<file path="src/rtl/fast_command_scheduler.sv">
// Fast-command serializer: arbitrates a per-orbit BCR slot and NREQ requesters into framed 8-bit words.
// Latency: ack/word_strobe/first bit one cycle after the load edge; no backpressure, one word every 8 clocks.
// Optional collision counter built when FC_SCHED_COLLISION_CNT_EN is defined.
module fast_command_scheduler #(
    parameter int NREQ      = 4,
    parameter int ORBIT_LEN = 3564,
    parameter int BC_W      = 12
) (
    input  logic                 clk,
    input  logic                 arstn,
    input  logic                 enable,
    input  logic [NREQ-1:0]      req,
    input  logic [4*NREQ-1:0]    req_code,
    output logic [NREQ-1:0]      ack,
    input  logic                 orbit_en,
    input  logic [3:0]           bcr_code,
    input  logic [BC_W-1:0]      bcr_offset,
    output logic                 fc_out,
    output logic                 word_strobe,
    output logic [BC_W-1:0]      bc_count,
    output logic [15:0]          collision_count
);

    localparam logic [7:0]      IDLE_WORD = 8'b1100_0001;
    localparam logic [BC_W-1:0] BC_LAST   = BC_W'(ORBIT_LEN - 1);

    logic [2:0]      bit_ctr_q;
    logic [7:0]      sr_q, sr_d;
    logic [BC_W-1:0] bc_q, bc_d;
    logic [NREQ-1:0] ack_q, ack_d;
    logic            strobe_q;
    logic            load;
    logic            bcr_fire;
    logic [3:0]      payload;

    assign load     = (bit_ctr_q == 3'd7);
    assign bcr_fire = orbit_en && enable && (bc_q == bcr_offset);

    // Descending scan so the lowest pending index is the one left standing.
    always_comb begin
        ack_d   = '0;
        payload = 4'h0;
        if (bcr_fire) begin
            payload = bcr_code;
        end else if (enable) begin
            for (int i = NREQ - 1; i >= 0; i--) begin
                if (req[i]) begin
                    ack_d    = '0;
                    ack_d[i] = 1'b1;
                    payload  = req_code[4*i +: 4];
                end
            end
        end
    end

    // A zero payload frames to exactly the idle word, so no separate idle path is needed.
    always_comb begin
        sr_d = {sr_q[6:0], 1'b0};
        bc_d = bc_q;
        if (load) begin
            sr_d = {3'b110, payload, 1'b1};
            bc_d = (bc_q == BC_LAST) ? '0 : bc_q + BC_W'(1);
        end
    end

    always_ff @(posedge clk or negedge arstn) begin
        if (!arstn) begin
            bit_ctr_q <= 3'd0;
            sr_q      <= IDLE_WORD;
            bc_q      <= '0;
            ack_q     <= '0;
            strobe_q  <= 1'b0;
        end else begin
            bit_ctr_q <= bit_ctr_q + 3'd1;
            sr_q      <= sr_d;
            bc_q      <= bc_d;
            ack_q     <= load ? ack_d : '0;
            strobe_q  <= load;
        end
    end

`ifdef FC_SCHED_COLLISION_CNT_EN
    logic [15:0] coll_q;

    always_ff @(posedge clk or negedge arstn) begin
        if (!arstn) begin
            coll_q <= 16'h0000;
        end else if (load && bcr_fire && (|req) && (coll_q != 16'hFFFF)) begin
            coll_q <= coll_q + 16'd1;
        end
    end

    assign collision_count = coll_q;
`else
    assign collision_count = 16'h0000;
`endif

    assign fc_out      = sr_q[7];
    assign word_strobe = strobe_q;
    assign bc_count    = bc_q;
    assign ack         = ack_q;

endmodule

</file>
<file path="config.mk">
export PLATFORM = ihp-sg13g2
export DESIGN_NAME = fast_command_scheduler
export DESIGN_NICKNAME = d
export VERILOG_FILES = /design/src/rtl/fast_command_scheduler.sv
export SDC_FILE = /design/constraint.sdc
export NUM_CORES = 1
export LEC_CHECK = 0
export BUFFER_PORTS_ARGS = -buffer_cell sg13g2_buf_4
export CAP_MARGIN = 20
export CORE_MARGIN = 25
export CORE_UTILIZATION = 43
export CTS_CLUSTER_DIAMETER = 30
export DETAILED_ROUTE_END_ITERATION = 16
export PLACE_DENSITY = 0.73
export SLEW_MARGIN = 25
export SYNTH_ARGS = -nofsm -noshare
export SYNTH_HDL_FRONTEND = slang
export SYNTH_SLANG_ARGS = --single-unit
</file>
<file path="constraint.sdc">
create_clock -name clk -period 1.2 [get_ports clk]
set_input_delay 0.12 -clock clk [delete_from_list [all_inputs] [get_ports clk]]
set_output_delay 0.12 -clock clk [all_outputs]
set_load 0.005 [all_outputs]
</file>
==> impl_metrics.toml, run 1 <==
[floorplan]
start_util_pct = 45.3
io_pins = 74
tap-cell-count = 0
rows = 20
die_x_um = 129
die_h_um = 129
die_area_sq_mm = 0.0167
core_sq_mm = 0.00595

[global_route]
use_metal3_pct = 7.79
grt-busiest-layer = "Metal2"
grt_util_metal4_pct = 0
track_usage_pct = 5.36
grt_pass1_vias = 1331
use_metal2_pct = 14.5
grt_overflow = 0
antenna_found_initial = 0
grt_pass1_wl_mm = 9.42
grt_max_degree = 9

[setup_path]
cp.arrival_ns = 1.20
path_class = "reg2reg"
cp.depth = 6
cp.required_ns = 1.28
cp_max_fo = 5
crit_buf_inv = 1
crit_path_start_kind = "flop"
cp-end-kind = "flop"
crit_end = "sr_q[2]$_DFF_PN0_"
startpoint = "bc_count[0]$_DFFE_PN0P_"
r2r_slack_ns = 0.08
critPathSlowestCell = "dfrbpq_1"
crit_family = "simple AND/OR/NAND/NOR gates"
r2r_start = "bc_count[0]$_DFFE_PN0P_"
slowest_delay_ns = 0.24
reg2reg_depth = 6
cp_cell_sequence = "xor2_1, nor3_2, nand4_1, buf_1, o21ai_1, a21o_1"
r2r-end = "sr_q[2]$_DFF_PN0_"

[flow_run]
maxCapViolCount = 0

[route]
vias = 1220
drt_first_pass_iters = 4
wl_metal4_um = 119
drc = 0
wl_metal2_mm = 3.85
wl_metal3_mm = 2.50
postRouteAntennaNets = 0
drt_iter0_drc = 54
wl_per_cell_um = 27.7
wirelength_mm = 6.47
viasPerCell = 5.21

[yosys]
syn_inst = 155
yosys_warnings = 1
ys_seq_area_share_pct = 50.9
synth_ff_type = "dfrbpq_1"
synth_area_leader_cell = "dfrbpq_1"
synth_common_cells = "dfrbpq_1, buf_1, xor2_1, nor2_1, nand2_1"
synth_most_common_cell = "dfrbpq_1"
avgSynthCellArea_sq_um = 17.4
synth_area_leaders = "dfrbpq_1, xor2_1, buf_1"
synth_top_area_share_pct = 50.9
synth_area_sq_mm = 0.00270
synth_seq_cells = 28
ys_types = 27

[placed_design]
portBuffers = 57
dp_hpwl_mm = 5.67
placed_cell_area_sq_mm = 0.00363
place_congestion = 0.525

[clock_network]
htree_levels = 2
cts_tree = "done"
path_clk_slew_ns = 0.05
cts_sinks = 28
cts_buffer_depth = 2
clock-root-buffer = "buf_4"
clkLatencyLatePin_ns = 0.20
cts_buffers = 5

[cells_and_area]
design_area_sq_mm = 0.00374
drive_gt1_share_pct = 31.2
syn_to_final_growth_pct = 38.6
nNetsFinal = 276
filler_cell_count = 309
diodes = 0
multi_input_area_sq_mm = 0.00114
regArea_sq_mm = 0.00137

[sta]
fmax_ghz = 0.894
rsz0062_at_grt = "false"
period_needed_ns = 1.12
hold_viol_final = 0
period_share_pct = 93.2
slew_headroom_pct = 90.7
tightestPinTransition_ns = 0.232
drv_slew = 0
clock-skew-final_ns = 0.00586
drv_fanout = 0
finalSetupTns_ns = 0
setup_violations = 0

[worst_hold_path]
min_path_type = "in2reg"

[power]
ir_drop_uv = 4420
cellLeakagePower_nw = 163
power_density_mw_per_mm2 = 464

[run_status]
status = "finished, final reports clean"
==> cell usage in the layout (no fill, tap or decap), types with 8 or more instances in the layout <==
cell	Yosys	layout
buf_4	1	63
dfrbpq_1	28	27
buf_1	18	19
xor2_1	16	16
tielo	1	16
nor2_1	11	11
nand2_1	10	10
xnor2_1	9	9
a21o_1	8	8
==> layer usage <==
layer	share of wire [%]	up-vias
Metal4	1.8	0
Metal3	39	12
Metal5	0	-
Metal1	-	675
Metal2	59	533
==> how the worst min path moves through the flow <==
stage | start | to | depth (start not counted) | slack (ns)
2_1_floorplan | req[2] | ack[2]$_DFF_PN0_ | 2 | 0.21
3_3_place_gp | sr_q[5]$_DFF_PN0_ | sr_q[6]$_DFF_PN1_ | 1 | 0.23
3_5_place_dp | sr_q[5]$_DFF_PN0_ | sr_q[6]$_DFF_PN1_ | 1 | 0.24
4_1_cts | req[2] | ack[2]$_DFF_PN0_ | 3 | 0.1
5_1_grt | req[2] | ack[2]$_DFF_PN0_ | 3 | 0.1
6_report | req[2] | ack[2]$_DFF_PN0_ | 3 | 0.10
==> registers in the layout, summed over array words and instances, names as in the netlist <==
| signal | flops |
|---|---|
| ack | 4 |
| bit_ctr_q | 3 |
| bc_count | 12 |
| sr_q | 8 |
| word_strobe | 1 |
==> where the power goes <==
part	internal (W)	switching, W	total, W
clock network	0.000154	0.000193	0.000347
registers	0.00124	0.00000152	0.00124
logic	0.0000852	0.0000570	0.000142
total	0.00148	0.000251	0.00173
==> worst register-to-register path, stage by stage (launching register included) <==
cell      delay, ns
dfrbpq_1       0.24
xor2_1         0.14
nor3_2         0.13
nand4_1        0.15
buf_1          0.14
o21ai_1        0.12
a21o_1         0.09
==> cells by family (layout without fill, tap and decap cells) <==
group           after synthesis  count (layout)  share of synthesized area [%]
compound gates               17              17                           7.60
flops                        28              28                           50.9
simple gates                 58              58                           20.8
xor+xnor                     25              25                           13.5
buf+inv                      26              90                           7.00
other cells                   1              16                          0.269
==> stage by stage <==
stage	setup WS (ns)	hold WS (ns)	power (W)	util, %	cells
2_1_floorplan	0.0715	0.210	0.00131	-	170
4_1_cts	0.0107	0.0969	0.00174	62.3	232
5_1_grt	0.00165	0.0991	0.00178	62.8	234
3_5_place_dp	0.00264	0.235	0.00140	60.9	227
6_report	0.0814	0.102	0.00173	62.8	234
3_3_place_gp	0.0555	0.232	0.00139	60.9	227
==> layout make-up <==
class / instances / area share (%)
multi-input combinational: 100 / 30.6
sequential: 28 / 36.7
timing repair buffer: 78 / 26.5
tie: 16 / 3.11
inverter: 7 / 1.17
clock buffer: 5 / 1.94
==> what timing repair did <==
action,4_1_cts,5_1_grt
hold buffers,0,0
setup buffers,0,2
setup endpoints to repair,2,9
resized for setup,1,2
pin swaps,0,3
gates cloned,0,0
endpoints found under the hold margin,0,0
Power figures use the tool's default switching activity.
==> run 2, diff against run 1 <==
--- a/config.mk
+++ b/config.mk
@@ -5,13 +5,14 @@
 export SDC_FILE = /design/constraint.sdc
 export NUM_CORES = 1
 export LEC_CHECK = 0
+export ABC_AREA = 1
 export BUFFER_PORTS_ARGS = -buffer_cell sg13g2_buf_4
 export CAP_MARGIN = 20
 export CORE_MARGIN = 25
 export CORE_UTILIZATION = 43
 export CTS_CLUSTER_DIAMETER = 30
 export DETAILED_ROUTE_END_ITERATION = 16
-export PLACE_DENSITY = 0.73
+export PLACE_DENSITY = 0.72
 export SLEW_MARGIN = 25
 export SYNTH_ARGS = -nofsm -noshare
 export SYNTH_HDL_FRONTEND = slang
==> impl_metrics.toml, run 2 <==
[run_status]
status = "finished, final reports clean"

[setup_path]
cp.arrival_ns = 1.17
cp.required_ns = 1.28
r2r_slack_ns = 0.12
path_class = "reg2reg"
cp-end-kind = "flop"
critPathSlowestCell = "dfrbpq_1"
cp_max_fo = 6
cp_cell_sequence = "nand2_1, nor3_2, nand3_1, nor2b_2, nand2b_2, nand2b_1, nand2_1"
crit_path_start_kind = "flop"
cpMostUsedCell = "nand2_1"
slowest_delay_ns = 0.26

[cells_and_area]
nNetsFinal = 333
drive_gt1_share_pct = 23.7
syn_to_final_growth_pct = 31.3
design_area_sq_mm = 0.00392
regArea_sq_mm = 0.00137
filler_cell_count = 371
diodes = 0
mostFrequentLayoutCell = "buf_4"
largest_reg_flops = 12
final_cell_mix = "buf_4, nand2_1, dfrbpq_1, nor2_1, inv_1"
utilization_pct = 59.9
multi_input_area_sq_mm = 0.00133

[clock_network]
clkLatencyLatePin_ns = 0.20
cts_resized = 0
path_clk_slew_ns = 0.05
cts_tree = "done"
cts_sinks = 28
htree_levels = 2
clock-root-buffer = "buf_4"
postCtsSetupBuffers = 0
cts_buffer_depth = 2
cts_buffers = 5
holdBufCountCts = 0

[yosys]
synth_ff_type = "dfrbpq_1"
synth_area_leader_cell = "dfrbpq_1"
ys_types = 24
avgSynthCellArea_sq_um = 13.3
synth_top_area_share_pct = 45.9
synth_area_sq_mm = 0.00299
synth_most_common_cell = "nand2_1"
syn_inst = 224
synth_area_leaders = "dfrbpq_1, nand2_1, nor2_1"
synth_common_cells = "nand2_1, dfrbpq_1, nor2_1, inv_1, buf_1"
synth_seq_cells = 28
yosys_warnings = 1
ys_seq_area_share_pct = 45.9

[floorplan]
die_x_um = 133
start_util_pct = 45.6
die_h_um = 133
tap-cell-count = 0
rows = 21
core_sq_mm = 0.00655
io_pins = 74
die_area_sq_mm = 0.0178

[sta]
whs_ns = 0.0900
rsz0062_at_grt = "false"
period_share_pct = 90.3
drv_fanout = 0
tightestPinTransition_ns = 0.231
finalSetupTns_ns = 0
clock-skew-final_ns = 0.00510
drv_slew = 0
fmax_ghz = 0.923
slew_headroom_pct = 90.8
setup_violations = 0
period_needed_ns = 1.08
hold_viol_final = 0

[power]
ir_drop_uv = 3750
power_density_mw_per_mm2 = 442
cellLeakagePower_nw = 186

[global_route]
track_usage_pct = 5.31
grt_pass1_wl_mm = 10.2
grt_pass1_vias = 1589
grt_max_degree = 9
grt_overflow = 0
antenna_found_initial = 0

[route]
wl_metal4_um = 64
drt_iter0_drc = 74
wl_metal2_mm = 2.98
drt_first_pass_iters = 4
wirelength_mm = 6.85
wl_metal3_mm = 3.80
viasPerCell = 5.11
wl_per_cell_um = 23.5
postRouteAntennaNets = 0
drc = 0
vias = 1487

[worst_hold_path]
min_path_type = "in2reg"

[placed_design]
place_congestion = 0.565
portBuffers = 57
dp_hpwl_mm = 5.94
placed_cell_area_sq_mm = 0.00385

[flow_run]
maxCapViolCount = 0
-- run 2: cell type report --
class	count	share of cell area, %
clock buffer	5	1.85
inverter	26	3.65
sequential	28	35.0
tie	16	2.96
multi-input combinational	151	34.0
timing repair buffer	65	22.6
-- run 2: stage by stage --
| step | setup WS [ns] | total power [W] | instances |
|---|---|---|---|
| 6_report | 0.117 | 0.00173 | 291 |
| 5_1_grt | 0.00246 | 0.00178 | 291 |
| 4_1_cts | 0.108 | 0.00174 | 291 |
| 3_5_place_dp | 0.119 | 0.00140 | 286 |
| 3_3_place_gp | 0.150 | 0.00140 | 286 |
| 2_1_floorplan | 0.230 | 0.00132 | 239 |
-- run 2: worst max-delay path, delay by kind of cell, from the launching register on --
| kind | cells | cell delay [ns] |
|---|---|---|
| DFF | 1 | 0.26 |
| and+or+nand+nor | 7 | 0.72 |
-- run 2: cells by family after synthesis --
logic type | after synthesis | synth area share, %
AO/OA/AOI/OAI | 18 | 5.94
XOR/XNOR | 10 | 4.86
buffers and inverters | 44 | 9.23
flip-flops | 28 | 45.9
other | 1 | 0.243
AND/OR/NAND/NOR | 123 | 33.8
-- run 2: worst paths after layout --
check / endpoint / startpoint / cells after the start
min: ack[2]$_DFF_PN0_ / req[2] / 2
max: bc_count[11]$_DFFE_PN0P_ / bc_count[0]$_DFFE_PN0P_ / 7
min reg2reg: sr_q[6]$_DFF_PN1_ / sr_q[5]$_DFF_PN0_ / 1
max reg2reg: bc_count[11]$_DFFE_PN0P_ / bc_count[0]$_DFFE_PN0P_ / 7
min in group asynchronous: ack[3]$_DFF_PN0_ / arstn / 1
max in group asynchronous: sr_q[3]$_DFF_PN0_ / arstn / 2
-- run 2: where the power goes --
| group | internal, W | switching (W) |
|---|---|---|
| Sequential | 0.00124 | 0.00000129 |
| Clock | 0.000154 | 0.000191 |
| Combinational | 0.0000856 | 0.0000616 |
-- run 2: layer usage --
layer | GRT usage (%) | vias up | part of all wire (%)
Metal2 | 10.7 | 647 | 43
Metal3 | 10.5 | 14 | 56
Metal1 | - | 826 | -
Metal4 | 0 | 0 | 0.93
Metal5 | 0 | - | 0
==> run 3, diff against run 2 <==
--- a/config.mk
+++ b/config.mk
@@ -6,14 +6,15 @@
 export NUM_CORES = 1
 export LEC_CHECK = 0
 export ABC_AREA = 1
-export BUFFER_PORTS_ARGS = -buffer_cell sg13g2_buf_4
+export ABC_CLOCK_PERIOD_IN_PS = 1200
+export BUFFER_PORTS_ARGS = -buffer_cell sg13g2_buf_2
 export CAP_MARGIN = 20
 export CORE_MARGIN = 25
 export CORE_UTILIZATION = 43
 export CTS_CLUSTER_DIAMETER = 30
 export DETAILED_ROUTE_END_ITERATION = 16
 export PLACE_DENSITY = 0.72
-export SLEW_MARGIN = 25
+export SLEW_MARGIN = 20
 export SYNTH_ARGS = -nofsm -noshare
 export SYNTH_HDL_FRONTEND = slang
 export SYNTH_SLANG_ARGS = --single-unit
==> impl_metrics.toml, run 3 (synthesis gave the netlist of run 2 again) <==
[setup_path]
cp_cell_sequence = "nand2_2, nor2b_2, nand3_1, nor2b_2, buf_1, nand2b_1, a21oi_1"
critPathSlowestCell = "dfrbpq_1"
cp-end-kind = "flop"
r2r_start = "bit_ctr_q[0]$_DFF_PN0_"
slowest_delay_ns = 0.22
reg2reg_depth = 7
r2r_slack_ns = 0.09
path_class = "reg2reg"
crit_family = "simple AND/OR/NAND/NOR gates"
cp.required_ns = 1.28
cp_max_fo = 7
r2r-end = "bc_count[8]$_DFFE_PN0P_"
cp.arrival_ns = 1.19
crit_buf_inv = 1
crit_path_start_kind = "flop"
cpMostUsedCell = "nor2b_2"

[global_route]
antenna_found_initial = 0
grt_overflow = 0
grt_max_degree = 9
grt_pass1_wl_mm = 10.1
track_usage_pct = 5.24
grt_pass1_vias = 1584

[sta]
hold_viol_final = 0
drv_fanout = 0
period_needed_ns = 1.11
fmax_ghz = 0.904
period_share_pct = 92.2
setup_violations = 0
clock-skew-final_ns = 0.00323
slew_headroom_pct = 89.5
worst_slack_ns = 0.0936
tightestPinTransition_ns = 0.264
drv_slew = 0

[placed_design]
place_congestion = 0.557
placed_cell_area_sq_mm = 0.00353
dp_slack_ns = 0.0685
place_inst = 285
dp_hpwl_mm = 5.76
portBuffers = 57

[clock_network]
cts_buffer_depth = 2
cts_tree = "done"
path_clk_slew_ns = 0.05
clock-root-buffer = "buf_4"
cts_sinks = 28
cts_buffers = 5
htree_levels = 2
clkLatencyLatePin_ns = 0.20

[floorplan]
die_area_sq_mm = 0.0178
tap-cell-count = 0
die_x_um = 133
start_util_pct = 45.6
rows = 21
die_h_um = 133
io_pins = 74
core_sq_mm = 0.00655

[cells_and_area]
mostFrequentLayoutCell = "buf_2"
filler_cell_count = 395
regArea_sq_mm = 0.00137
final_cell_mix = "buf_2, nand2_1, dfrbpq_1, nor2_1, inv_1"
multi_input_area_sq_mm = 0.00134
design_area_sq_mm = 0.00364
syn_to_final_growth_pct = 21.9
diodes = 0
largest_reg_flops = 12
drive_gt1_share_pct = 24.9
fin_cells = 293
nNetsFinal = 335

[worst_hold_path]
min_path_type = "in2reg"
whs_path_depth = 2
hp-start = "req[2]"
holdPathEnd = "ack[2]$_DFF_PN0_"

[power]
internal-power_w = 0.00146
p_total_w = 0.00170
swShare_pct = 14.2
seq_power_share_pct = 73.3
power_density_mw_per_mm2 = 466
clkPwrFrac_pct = 19.6
cellLeakagePower_nw = 194
comb_power_share_pct = 7.1
p_sw_w = 0.000241
ir_drop_uv = 3990

[route]
drc = 0
postRouteAntennaNets = 0
wirelength_mm = 6.77
drt_first_pass_iters = 4
viasPerCell = 5.03
wl_per_cell_um = 23.1
vias = 1474
drt_iter0_drc = 69

[flow_run]
maxCapViolCount = 0

[run_status]
status = "finished, final reports clean"
[run 3: cell count changes in the layout (fill, tap and decap cells not counted), sizes merged]
cell,previous run,this run
buf,70,72
[run 3: metal layers]
layer	routed length, um	vias up	GRT usage [%]
Metal1	-	829	-
Metal2	3050	629	11.0
Metal3	3650	16	10.0
Metal4	69	0	0
Metal5	0	-	0
[run 3: timing repair]
action	CTS	global route
hold buffers	0	0
setup endpoints to repair	0	12
setup buffers	0	3
endpoints found under the hold margin	0	0
resized for setup	0	3
[run 3: how the worst max path moves through the flow]
stage                       startpoint                  endpoint  depth (start not counted)
2_1_floorplan  bc_count[0]$_DFFE_PN0P_  bc_count[11]$_DFFE_PN0P_                          7
3_3_place_gp   bc_count[0]$_DFFE_PN0P_  bc_count[11]$_DFFE_PN0P_                          7
3_5_place_dp   bc_count[0]$_DFFE_PN0P_  bc_count[11]$_DFFE_PN0P_                          7
4_1_cts        bc_count[0]$_DFFE_PN0P_  bc_count[11]$_DFFE_PN0P_                          7
5_1_grt         bit_ctr_q[0]$_DFF_PN0_  bc_count[11]$_DFFE_PN0P_                          7
6_report        bit_ctr_q[0]$_DFF_PN0_   bc_count[8]$_DFFE_PN0P_                          7
[run 3: area by class of cell]
class                           instances  share of cell area, %
Sequential cell                        28                   37.7
Multi-Input combinational cell        151                   36.8
Timing Repair Buffer                   67                   16.4
Inverter                               26                   3.93
Tie cell                               16                   3.19
Clock buffer                            5                   1.99
[run 3: power by group through the flow]
stage          clock [W]  combinational [W]  sequential, W
2_1_floorplan          0          0.0000569        0.00126
3_3_place_gp           0           0.000117        0.00126
3_5_place_dp           0           0.000118        0.00126
4_1_cts         0.000343           0.000118        0.00124
5_1_grt         0.000375           0.000137        0.00124
6_report        0.000332           0.000121        0.00124
[run 3: worst reg2reg max path, stage by stage, from the launching register on]
cell      delay [ns]
dfrbpq_1        0.22
nand2_2         0.08
nor2b_2         0.15
nand3_1         0.20
nor2b_2         0.14
buf_1           0.11
nand2b_1        0.07
a21oi_1         0.03
[run 3: per-stage QoR]
| step | hold slack, ns | TNS [ns] | util [%] |
|---|---|---|---|
| 6_report | 0.119 | 0 | 55.6 |
| 5_1_grt | 0.116 | -0.0275 | 55.6 |
| 4_1_cts | 0.114 | 0 | 55.0 |
| 3_5_place_dp | 0.232 | 0 | 53.9 |
| 3_3_place_gp | 0.223 | 0 | 53.9 |
| 2_1_floorplan | 0.210 | 0 | - |
